===== config.mk =====
export PLATFORM = asap7
export DESIGN_NAME = wb_master_cmd
export DESIGN_NICKNAME = d
export VERILOG_FILES = /design/src/rtl/wb_master_cmd.sv
export SDC_FILE = /design/constraint.sdc
export NUM_CORES = 1
export LEC_CHECK = 0
export BUFFER_PORTS_ARGS = -buffer_cell BUFx4_ASAP7_75t_R
export CAP_MARGIN = 10
export CORE_UTILIZATION = 27
export CORNER = WC
export CTS_BUF_LIST = BUFx8_ASAP7_75t_R
export CTS_CLUSTER_DIAMETER = 8
export DETAILED_ROUTE_END_ITERATION = 7
export PLACE_DENSITY = 0.61
export SLEW_MARGIN = 5
export SYNTH_ARGS = -nofsm -noshare
export SYNTH_HDL_FRONTEND = slang
export SYNTH_SLANG_ARGS = --single-unit

===== constraint.sdc =====
# times in ps, capacitances in fF
create_clock -name clk -period 360 [get_ports clk]
set_clock_uncertainty 10 [all_clocks]
set_input_delay 36 -clock clk [delete_from_list [all_inputs] [get_ports clk]]
set_output_delay 36 -clock clk [all_outputs]
set_load 10 [all_outputs]

===== src/rtl/wb_master_cmd.sv =====
`default_nettype none
// ============================================================================
// Module      : wb_master_cmd
// Description : Single-outstanding command/response to Wishbone initiator.
//               Optional bus timeout enabled by defining WB_MASTER_TIMEOUT_EN.
// Revision    : 1.0 - initial release
// ============================================================================
module wb_master_cmd #(
    parameter logic [15:0] TIMEOUT_CYCLES = 16'd255
) (
    input  logic        clk,
    input  logic        reset,
    input  logic        cmd_valid,
    output logic        cmd_ready,
    input  logic        cmd_we,
    input  logic [31:0] cmd_adr,
    input  logic [3:0]  cmd_sel,
    input  logic [31:0] cmd_dat,
    output logic        rsp_valid,
    input  logic        rsp_ready,
    output logic [31:0] rsp_dat,
    output logic        rsp_err,
    output logic        busy,
    output logic        wb_cyc_o,
    output logic        wb_stb_o,
    output logic        wb_we_o,
    output logic [31:0] wb_adr_o,
    output logic [3:0]  wb_sel_o,
    output logic [31:0] wb_dat_o,
    input  logic [31:0] wb_dat_i,
    input  logic        wb_ack_i
);

    typedef enum logic [1:0] {
        IDLE = 2'd0,
        BUS  = 2'd1,
        RESP = 2'd2
    } state_t;

    state_t      state_q, state_d;
    logic        cmd_ready_q, cmd_ready_d;
    logic        wb_cyc_q, wb_cyc_d;
    logic        wb_stb_q, wb_stb_d;
    logic        wb_we_q, wb_we_d;
    logic [31:0] wb_adr_q, wb_adr_d;
    logic [3:0]  wb_sel_q, wb_sel_d;
    logic [31:0] wb_dat_q, wb_dat_d;
    logic        rsp_valid_q, rsp_valid_d;
    logic [31:0] rsp_dat_q, rsp_dat_d;

`ifdef WB_MASTER_TIMEOUT_EN
    logic [15:0] tmo_cnt_q, tmo_cnt_d;
    logic        rsp_err_q, rsp_err_d;
    logic        tmo_hit;

    // Abort on the edge that would bring the count up to the limit.
    assign tmo_hit = (tmo_cnt_q + 16'd1) == TIMEOUT_CYCLES;
`else
    // Parameter is kept so both builds share one instantiation interface.
    if (TIMEOUT_CYCLES == 16'd0) begin : g_timeout_unused
    end
`endif

    always_comb begin
        state_d     = state_q;
        wb_cyc_d    = wb_cyc_q;
        wb_stb_d    = wb_stb_q;
        wb_we_d     = wb_we_q;
        wb_adr_d    = wb_adr_q;
        wb_sel_d    = wb_sel_q;
        wb_dat_d    = wb_dat_q;
        rsp_valid_d = rsp_valid_q;
        rsp_dat_d   = rsp_dat_q;
`ifdef WB_MASTER_TIMEOUT_EN
        tmo_cnt_d   = tmo_cnt_q;
        rsp_err_d   = rsp_err_q;
`endif

        case (state_q)
            IDLE: begin
                if (cmd_valid && cmd_ready_q) begin
                    wb_cyc_d = 1'b1;
                    wb_stb_d = 1'b1;
                    wb_we_d  = cmd_we;
                    wb_adr_d = cmd_adr;
                    wb_sel_d = cmd_sel;
                    wb_dat_d = cmd_dat;
                    state_d  = BUS;
`ifdef WB_MASTER_TIMEOUT_EN
                    tmo_cnt_d = 16'd0;
`endif
                end
            end
            BUS: begin
                // Ack is checked first so it wins a same-edge timeout.
                if (wb_ack_i) begin
                    wb_cyc_d    = 1'b0;
                    wb_stb_d    = 1'b0;
                    rsp_dat_d   = wb_we_q ? 32'd0 : wb_dat_i;
                    rsp_valid_d = 1'b1;
                    state_d     = RESP;
`ifdef WB_MASTER_TIMEOUT_EN
                    rsp_err_d   = 1'b0;
                end else if (tmo_hit) begin
                    wb_cyc_d    = 1'b0;
                    wb_stb_d    = 1'b0;
                    rsp_dat_d   = 32'd0;
                    rsp_err_d   = 1'b1;
                    rsp_valid_d = 1'b1;
                    state_d     = RESP;
                end else begin
                    tmo_cnt_d   = tmo_cnt_q + 16'd1;
`endif
                end
            end
            RESP: begin
                if (rsp_ready) begin
                    rsp_valid_d = 1'b0;
                    state_d     = IDLE;
                end
            end
            default: begin
                state_d = IDLE;
            end
        endcase

        cmd_ready_d = (state_d == IDLE);
    end

    always_ff @(posedge clk or negedge reset) begin
        if (!reset) begin
            state_q     <= IDLE;
            cmd_ready_q <= 1'b0;
            wb_cyc_q    <= 1'b0;
            wb_stb_q    <= 1'b0;
            wb_we_q     <= 1'b0;
            wb_adr_q    <= 32'd0;
            wb_sel_q    <= 4'd0;
            wb_dat_q    <= 32'd0;
            rsp_valid_q <= 1'b0;
            rsp_dat_q   <= 32'd0;
        end else begin
            state_q     <= state_d;
            cmd_ready_q <= cmd_ready_d;
            wb_cyc_q    <= wb_cyc_d;
            wb_stb_q    <= wb_stb_d;
            wb_we_q     <= wb_we_d;
            wb_adr_q    <= wb_adr_d;
            wb_sel_q    <= wb_sel_d;
            wb_dat_q    <= wb_dat_d;
            rsp_valid_q <= rsp_valid_d;
            rsp_dat_q   <= rsp_dat_d;
        end
    end

`ifdef WB_MASTER_TIMEOUT_EN
    always_ff @(posedge clk or negedge reset) begin
        if (!reset) begin
            tmo_cnt_q <= 16'd0;
            rsp_err_q <= 1'b0;
        end else begin
            tmo_cnt_q <= tmo_cnt_d;
            rsp_err_q <= rsp_err_d;
        end
    end

    assign rsp_err = rsp_err_q;
`else
    assign rsp_err = 1'b0;
`endif

    assign cmd_ready = cmd_ready_q;
    assign busy      = (state_q != IDLE);
    assign wb_cyc_o  = wb_cyc_q;
    assign wb_stb_o  = wb_stb_q;
    assign wb_we_o   = wb_we_q;
    assign wb_adr_o  = wb_adr_q;
    assign wb_sel_o  = wb_sel_q;
    assign wb_dat_o  = wb_dat_q;
    assign rsp_valid = rsp_valid_q;
    assign rsp_dat   = rsp_dat_q;

endmodule
`default_nettype wire


==> flow_summary.json, run 1 <==
{
  "yosysWarnings": 1,
  "root_buffer": "BUFx8",
  "h-tree-depth": 3,
  "gp_congestion": 0.529,
  "io_pins": 213,
  "worst_setup_path_end_kind": "register",
  "setup_ws_ps": 10.9,
  "gr-total-overflow": 0,
  "dr_total_vias": 5893,
  "final_cells": 966,
  "cts_buffers": 9,
  "hold_path_depth": 3,
  "pre_cts_ws_ps": 21.4,
  "critPathKind": "reg -> reg",
  "r2r_cells": 4,
  "wire_per_inst_um": 2.02,
  "worstPathRequired_ps": 402,
  "ant_nets": 0,
  "period_share_pct": 97.0,
  "first_pass_iters": 3,
  "die_w_um": 18.4,
  "p_leak_nw": 1080,
  "status": "finished clean",
  "placed_cells": 929,
  "nNetsFinal": 947,
  "hold_viol_final": 0,
  "clock_sinks": 106,
  "core_sq_um": 264,
  "powerDensity_nw_per_um2": 18800,
  "clock_path_buffers": 2,
  "cp-start-kind": "register",
  "clk_pin_slew_ps": 30,
  "irDropWorstVdd_v": 0.00647,
  "grt_start_max_net_pins": 54,
  "avgSynthCellArea_sq_um": 0.141,
  "synthToLayoutAreaGrowth_pct": 46.3,
  "rsz0062_at_grt": "false",
  "cp_max_fo": 53,
  "io_buffers": 211,
  "grt_pass1_wl_um": 2970,
  "slew_viol_final": 0,
  "ys_types": 22,
  "arrival_ps": 391,
  "setup_viol": 0,
  "dieHeight_um": 18.4,
  "fmax_ghz": 2.86,
  "grt_pass1_vias": 5520,
  "min_path_type": "in -> reg",
  "clk_latency_ps": 80,
  "fin_setup_tns_ps": 0,
  "drcViolationCount": 0,
  "synth_seq_cells": 106,
  "wirelength_um": 1960,
  "synth-seq-area-share_pct": 55.5,
  "drive_gt1_share_pct": 41.8,
  "dieArea_sq_um": 338,
  "relSlewSlack_pct": 23.6,
  "via_per_inst": 6.10,
  "initialDrtViolationCount": 113,
  "antennaDiodeCount": 0,
  "gr-usage-all-layers_pct": 6.95,
  "synth_area_sq_um": 72.4,
  "start_util_pct": 27.4,
  "tightestPinTransition_ps": 245,
  "total_power_mw": 2.00,
  "layout_min_cycle_time_ps": 349,
  "synth_cells": 512,
  "cts_tree": "done",
  "dpl.hpwl_um": 1410,
  "drv_cap": 0,
  "rows": 60,
  "fin_util_pct": 40.1
}
layout make-up:
cell class	count	area, sq um
fill	1362	158
sequential	106	40.2
timing repair buffer	257	26.0
multi-input combinational	249	23.8
inverter	111	4.96
tie	107	4.68
tap	120	3.50
clock buffer	10	1.75
clock inverter	6	1.01
metrics by stage:
stage / instance area, sq um / hold slack (ps)
2_1_floorplan: 77.0 / -2.25
3_3_place_gp: 101 / 63.9
3_5_place_dp: 101 / 63.1
4_1_cts: 105 / 0.284
5_1_grt: 106 / 0.0406
6_report: 106 / 3.41
registers in the layout, indices dropped and copies added (netlist names):
| register | flops |
|---|---|
| rsp_dat | 32 |
| wb_adr_o | 32 |
| wb_dat_o | 32 |
| wb_sel_o | 4 |
| state_q | 2 |
| cmd_ready | 1 |
| rsp_valid | 1 |
| wb_stb_o | 1 |
| wb_we_o | 1 |
synth_stat cells, drive strengths merged:
cell         n  share of area [%]
AND2        33                4.1
AND3         1               0.12
AND4        69                9.7
AO21        68                8.4
AOI21        4               0.64
AOI211       1               0.24
BUF         44                4.8
DFFASRHQN  106                 56
INV        111                6.7
NAND2        1               0.12
NOR2         1               0.12
OA21        36                5.1
OAI21        1               0.16
OR3         34                4.1
TIEHI        1              0.060
TIELO        1              0.060
repair_timing:
action | in CTS | in global routing
hold endpoints to repair | 37 | 11
setup buffers | 3 | 0
gates cloned | 0 | 0
endpoints found under the setup margin | 1 | 21
hold buffers | 7 | 11
gates resized for setup | 0 | 2
layer usage:
| metal | track usage [%] | wire, um |
|---|---|---|
| M6 | 0 | 0 |
| M3 | 12.6 | 870 |
| M5 | 3.72 | 150 |
| M4 | 3.54 | 217 |
| M2 | 14.8 | 716 |
| M7 | 0 | 0 |
kinds of logic after synthesis:
group / after synthesis / share of synthesized area [%]
compound gates: 110 / 14.5
flops: 106 / 55.5
buf+inv: 155 / 11.5
other cells: 2 / 0.121
simple gates: 139 / 18.3
critical path, stage by stage (launching register included):
cell         delay [ps]
DFFASRHQNx1          99
AND2x4               43
BUFx6f               50
AND4x1               61
AO21x1               25
path summary, 6_finish.rpt:
kind                                                  to                     from  slack (ps)
worst max register to register  wb_adr_o[27]$_DFFE_PN0P_     state_q[0]$_DFF_PN0_          11
max in group asynchronous        wb_dat_o[5]$_DFFE_PN0P_                    reset         171
worst min-delay path            wb_adr_o[31]$_DFFE_PN0P_              cmd_adr[31]           3
worst max-delay path            wb_adr_o[27]$_DFFE_PN0P_     state_q[0]$_DFF_PN0_          11
min in group asynchronous       wb_adr_o[24]$_DFFE_PN0P_                    reset          13
worst min register to register   wb_adr_o[6]$_DFFE_PN0P_  wb_adr_o[6]$_DFFE_PN0P_          73
report_power, final:
group          switching, mW  internal [mW]
Sequential            0.0406          0.468
Combinational          0.838          0.464
Clock                  0.101         0.0823
Total                  0.980           1.01
cell usage in the layout, fill, tap and decap left out, drive strengths merged:
cell       instances
TIEHI            106
TIELO              1
AO21              68
NAND2              1
NOR2               1
AND2              33
AOI211             1
BUF              267
DFFASRHQN        106
OAI21              1
AND3               1
OR3               34
AND4              69
AOI21              4
CKINVDC            2
INV              115
OA21              36
Note: power is estimated with default switching activity, not from simulation.
==> inputs of run 2 (changes only) <==
- RECOVER_POWER: unset -> 50
==> run 2 against run 1 <==
Compared with the run above:
- setup slack got worse by 0.28 ps
- combinational power about the same
- non-clock buffer count unchanged
- total power decreased by 1.0%
- largest cell class unchanged
- clock-buffer cell count stayed put
==> flow_summary.json, run 2 (synthesized netlist as in run 1, its figures left out) <==
{
  "wirelength_um": 1960,
  "critPathKind": "reg -> reg",
  "status": "finished clean",
  "die_w_um": 18.4,
  "tightestPinTransition_ps": 243,
  "ant_nets": 0,
  "grt_pass1_vias": 5520,
  "relSlewSlack_pct": 24.1,
  "synthToLayoutAreaGrowth_pct": 45.0,
  "final_cell_mix": "BUFx4 (184), INVx1 (109), DFFASRHQNx1 (106), TIEHIx1 (106), AND4x1 (69)",
  "antennaDiodeCount": 0,
  "worst_setup_path_end_kind": "register",
  "powerDensity_nw_per_um2": 18800,
  "hold_viol_final": 0,
  "cp_num_buf_inv": 1,
  "start_util_pct": 27.4,
  "grt_start_max_net_pins": 54,
  "wire_per_inst_um": 2.02,
  "first_pass_iters": 3,
  "dieArea_sq_um": 338,
  "dpl.hpwl_um": 1410,
  "setup_viol": 0,
  "dieHeight_um": 18.4,
  "critical-path-max-stage-delay_ps": 99,
  "fin_setup_tns_ps": 0,
  "reg2reg_from": "state_q[0]$_DFF_PN0_",
  "crit_chain": "AND2x4 > BUFx6f > AND4x1 > AO21x1",
  "crit_family": "simple AND/OR/NAND/NOR gates",
  "grt_pass1_wl_um": 2970,
  "arrival_ps": 391,
  "rows": 60,
  "setup_ws_ps": 10.6,
  "root_buffer": "BUFx8",
  "dr_total_vias": 5899,
  "clk_pin_slew_ps": 30,
  "gr-usage-all-layers_pct": 6.95,
  "worstPathRequired_ps": 402,
  "clock_path_buffers": 2,
  "gr-total-overflow": 0,
  "drive_gt1_share_pct": 41.8,
  "cp_max_fo": 53,
  "h-tree-depth": 3,
  "layout_min_cycle_time_ps": 349,
  "fmax_ghz": 2.86,
  "cpMaxStageDelayCell": "DFFASRHQNx1",
  "io_buffers": 211,
  "irDropWorstVdd_v": 0.00626,
  "pre_cts_ws_ps": 21.4,
  "total_power_mw": 1.97,
  "min_path_type": "in -> reg",
  "rsz0062_at_grt": "false",
  "r2r_cells": 4,
  "hold_path_depth": 3,
  "drcViolationCount": 0,
  "p_leak_nw": 1060,
  "period_share_pct": 97.0,
  "via_per_inst": 6.11,
  "initialDrtViolationCount": 124,
  "rrSetupSlack_ps": 11,
  "final_common_cell": "BUFx4",
  "hp-start": "cmd_adr[31]",
  "cts_buffers": 9,
  "r2r-end": "wb_adr_o[27]$_DFFE_PN0P_",
  "hold_end": "wb_adr_o[31]$_DFFE_PN0P_",
  "clk_latency_ps": 80,
  "core_sq_um": 264,
  "cts_tree": "done",
  "cp-start-kind": "register",
  "nNetsFinal": 947,
  "gp_congestion": 0.529,
  "slew_viol_final": 0,
  "clock_sinks": 106,
  "drv_cap": 0,
  "io_pins": 213
}
==> run 2: changes by cell type in the layout (fill, tap and decap cells not counted) <==
| cell | previous run | this run |
|---|---|---|
| BUFx3 | 6 | 3 |
| BUFx6f | 10 | 9 |
| BUFx4 | 210 | 184 |
| BUFx5 | 3 | 2 |
| BUFx2 | 26 | 57 |
==> run 2: worst min-delay path, cell delays in order <==
cell and delay (ps):
BUFx4 33, AND4x1 24, AO21x1 26
==> run 2: worst max path at each step <==
stage	from	to	slack [ps]	cells after the start
4_1_cts	cmd_ready$_DFF_PN0_	cmd_ready	3	3
6_report	state_q[0]$_DFF_PN0_	wb_adr_o[27]$_DFFE_PN0P_	11	4
2_1_floorplan	state_q[1]$_DFF_PN0_	wb_dat_o[23]$_DFFE_PN0P_	-8	6
5_1_grt	cmd_ready$_DFF_PN0_	wb_adr_o[28]$_DFFE_PN0P_	3	5
3_5_place_dp	state_q[0]$_DFF_PN0_	rsp_dat[28]$_DFFE_PN0P_	21	4
3_3_place_gp	state_q[0]$_DFF_PN0_	rsp_dat[28]$_DFFE_PN0P_	19	4
==> run 2: timing repair <==
item	4_1_cts	5_1_grt
cloned	0	0
resized for setup	0	2
endpoints found under the hold margin	37	11
setup buffers	3	0
pin swaps	0	0
hold buffers	7	11
setup endpoints to repair	1	21
==> run 2: per-stage QoR <==
step	cells	area [sq um]	util, %	hold WS [ps]
final	966	105	39.7	3.62
after global routing	966	105	39.7	0.0406
after CTS	955	105	39.7	0.284
after detailed placement	929	101	38.4	63.1
after global placement	929	101	38.4	63.9
after floorplan	617	77.0	-	-2.25
==> run 2: cell type report <==
cell class,instances,area (sq um)
Fill cell,1373,159
Timing Repair Buffer,257,25.1
Tap cell,120,3.50
Clock inverter,6,1.01
Tie cell,107,4.68
Inverter,111,4.96
Multi-Input combinational cell,249,23.8
Clock buffer,10,1.75
Sequential cell,106,40.2
==> run 2: layer usage <==
layer	part of all wire (%)	track usage, %	wire [um]	vias up
M1	-	-	-	2217
M2	36	14.8	712	3178
M3	45	12.6	872	349
M4	11	3.54	219	155
M5	7.7	3.72	151	0
M6	0	0	0	0
M7	0	0	0	-
==> run 2: power breakdown <==
group	total, mW	switching (mW)	internal, mW
Sequential	0.509	0.0406	0.468
Combinational	1.28	0.838	0.443
Clock	0.183	0.101	0.0823
Total	1.97	0.979	0.994
==> inputs of run 3 (changes only) <==
- CORE_MARGIN: unset -> 1.5
- HOLD_SLACK_MARGIN: unset -> 15.0
- clock period: 360 -> 300 ps (I/O delays scaled with it)
==> run 3 against run 2 <==
Compared with the run above:
- the run now ends with setup timing unresolved
- clock power rose by 8%
- register-to-register slack got worse by 42 ps
- flip-flop and latch count unchanged
- critical path depth increased by 1
- sequential power grew 20%
- setup slack got worse by 42 ps
- total power grew 27%
- highest routed layer unchanged
==> flow_summary.json, run 3 (synthesized netlist as in run 1, its figures left out) <==
{
  "crit_chain": "AND2x4 > INVx6 > OR3x2 > BUFx6f > AO21x1",
  "start_util_pct": 27.4,
  "grt_pass1_vias": 6061,
  "h-tree-depth": 3,
  "critical-path-max-stage-delay_ps": 100,
  "combPwrFrac_pct": 67.8,
  "first_pass_iters": 4,
  "cp_num_buf_inv": 2,
  "fmax_ghz": 3.02,
  "gr-usage-all-layers_pct": 6.94,
  "grt_pass1_wl_um": 3260,
  "dr_total_vias": 6307,
  "clock_sinks": 106,
  "synthToLayoutAreaGrowth_pct": 57.0,
  "initialDrtViolationCount": 90,
  "rrSetupSlack_ps": -31,
  "slew_viol_final": 0,
  "clk_pin_slew_ps": 29,
  "pre_cts_ws_ps": -28.8,
  "fillers": 1319,
  "cp-start-kind": "register",
  "layout_min_cycle_time_ps": 331,
  "irDropWorstVdd_v": 0.00774,
  "p_leak_nw": 1220,
  "rows": 60,
  "min_path_type": "in -> reg",
  "relSlewSlack_pct": 42.3,
  "cpMaxStageDelayCell": "DFFASRHQNx1",
  "core_sq_um": 264,
  "arrival_ps": 371,
  "cts_tree": "done",
  "worstPathRequired_ps": 340,
  "io_buffers": 211,
  "tightestPinTransition_ps": 185,
  "gr-total-overflow": 0,
  "final_cell_mix": "BUFx4 (165), INVx1 (109), DFFASRHQNx1 (106), TIEHIx1 (106), BUFx2 (92)",
  "cp_max_fo": 23,
  "clk_latency_ps": 79,
  "drv_cap": 0,
  "via_per_inst": 6.04,
  "clock_path_buffers": 2,
  "die_w_um": 19.4,
  "powerDensity_nw_per_um2": 22200,
  "final_common_cell": "BUFx4",
  "setup_viol": 104,
  "placed_cells": 935,
  "hold_viol_final": 0,
  "fin_util_pct": 43.0,
  "postLayoutCellArea_sq_um": 114,
  "pwr-share-clk_pct": 7.8,
  "status": "finished, violations left",
  "multi_input_area_sq_um": 23.9,
  "io_pins": 213,
  "ant_nets": 0,
  "cts_buffers": 9,
  "final_cells": 1045,
  "register_area_sq_um": 40.2,
  "dieHeight_um": 19.4,
  "pwr-share-seq_pct": 24.3,
  "critPathKind": "reg -> reg",
  "crit_family": "flip-flops",
  "rsz0062_at_grt": "true",
  "drcViolationCount": 0,
  "root_buffer": "BUFx8",
  "wirelength_um": 2170,
  "dpl_cell_area_sq_um": 102,
  "grt_start_max_net_pins": 34,
  "dpl.hpwl_um": 1510,
  "antennaDiodeCount": 0,
  "period_share_pct": 110,
  "setup_ws_ps": -31.1,
  "wire_per_inst_um": 2.08,
  "power_switching_mw": 1.21,
  "drive_gt1_share_pct": 47.0,
  "dieArea_sq_um": 375,
  "gp_congestion": 0.523,
  "failed_checks": "setup timing",
  "nNetsFinal": 1026,
  "worst_setup_path_end_kind": "register",
  "p_sw_share_pct": 48.2,
  "intPower_mw": 1.30
}
run 3: area by class of cell:
type | count | share of cell area [%]
tie | 107 | 4.12
tap | 120 | 3.08
clock inverter | 7 | 0.411
multi-input combinational | 249 | 21.0
timing repair buffer | 336 | 30.2
clock buffer | 9 | 1.39
inverter | 111 | 4.39
sequential | 106 | 35.4
run 3: through the flow:
stage	hold slack, ps	setup TNS (ps)	total power, mW
final	19.1	-2494	2.52
after global routing	17.7	-3483	2.60
after CTS	16.0	-2564	2.51
after detailed placement	54.5	-2124	2.19
after global placement	53.4	-2075	2.19
after floorplan	-8.25	-4966	1.78
run 3: worst min-delay path: cells and delay by family:
kind	cells	cell delay [ps]
AO/OA/AOI/OAI	1	12
buffers and inverters	2	37
AND/OR/NAND/NOR	1	24
run 3: per-layer routing:
layer,global-route usage (%),part of all wire (%),routed length [um]
M4,3.18,11,240
M2,14.6,35,771
M6,0,0,0
M7,0,0,0
M5,3.31,8.0,174
M3,13.2,45,988
run 3: final timing paths:
check                           cells after the start                       end                      from
worst min register to register                      2  wb_adr_o[14]$_DFFE_PN0P_  wb_adr_o[14]$_DFFE_PN0P_
min in group asynchronous                           4  wb_dat_o[23]$_DFFE_PN0P_                     reset
max in group asynchronous                           4      wb_stb_o$_DFFE_PN0P_                     reset
worst max-delay path                                5  wb_adr_o[18]$_DFFE_PN0P_      state_q[1]$_DFF_PN0_
worst max register to register                      5  wb_adr_o[18]$_DFFE_PN0P_      state_q[1]$_DFF_PN0_
worst min-delay path                                4  wb_adr_o[20]$_DFFE_PN0P_               cmd_adr[20]
run 3: power groups by stage:
stage | sequential [mW] | combinational, mW | clock, mW
2_1_floorplan | 0.617 | 1.16 | 0
3_3_place_gp | 0.619 | 1.57 | 0
3_5_place_dp | 0.621 | 1.57 | 0
4_1_cts | 0.613 | 1.70 | 0.203
5_1_grt | 0.619 | 1.77 | 0.211
6_report | 0.613 | 1.71 | 0.197
run 3: timing repair:
action / CTS / global route
endpoints found under the setup margin: 111 / 146
hold buffers: 73 / 0
cloned: 7 / 0
hold endpoints to repair: 95 / 0
resized for setup: 55 / 44
setup buffers: 10 / 4
pin swaps: 4 / 2
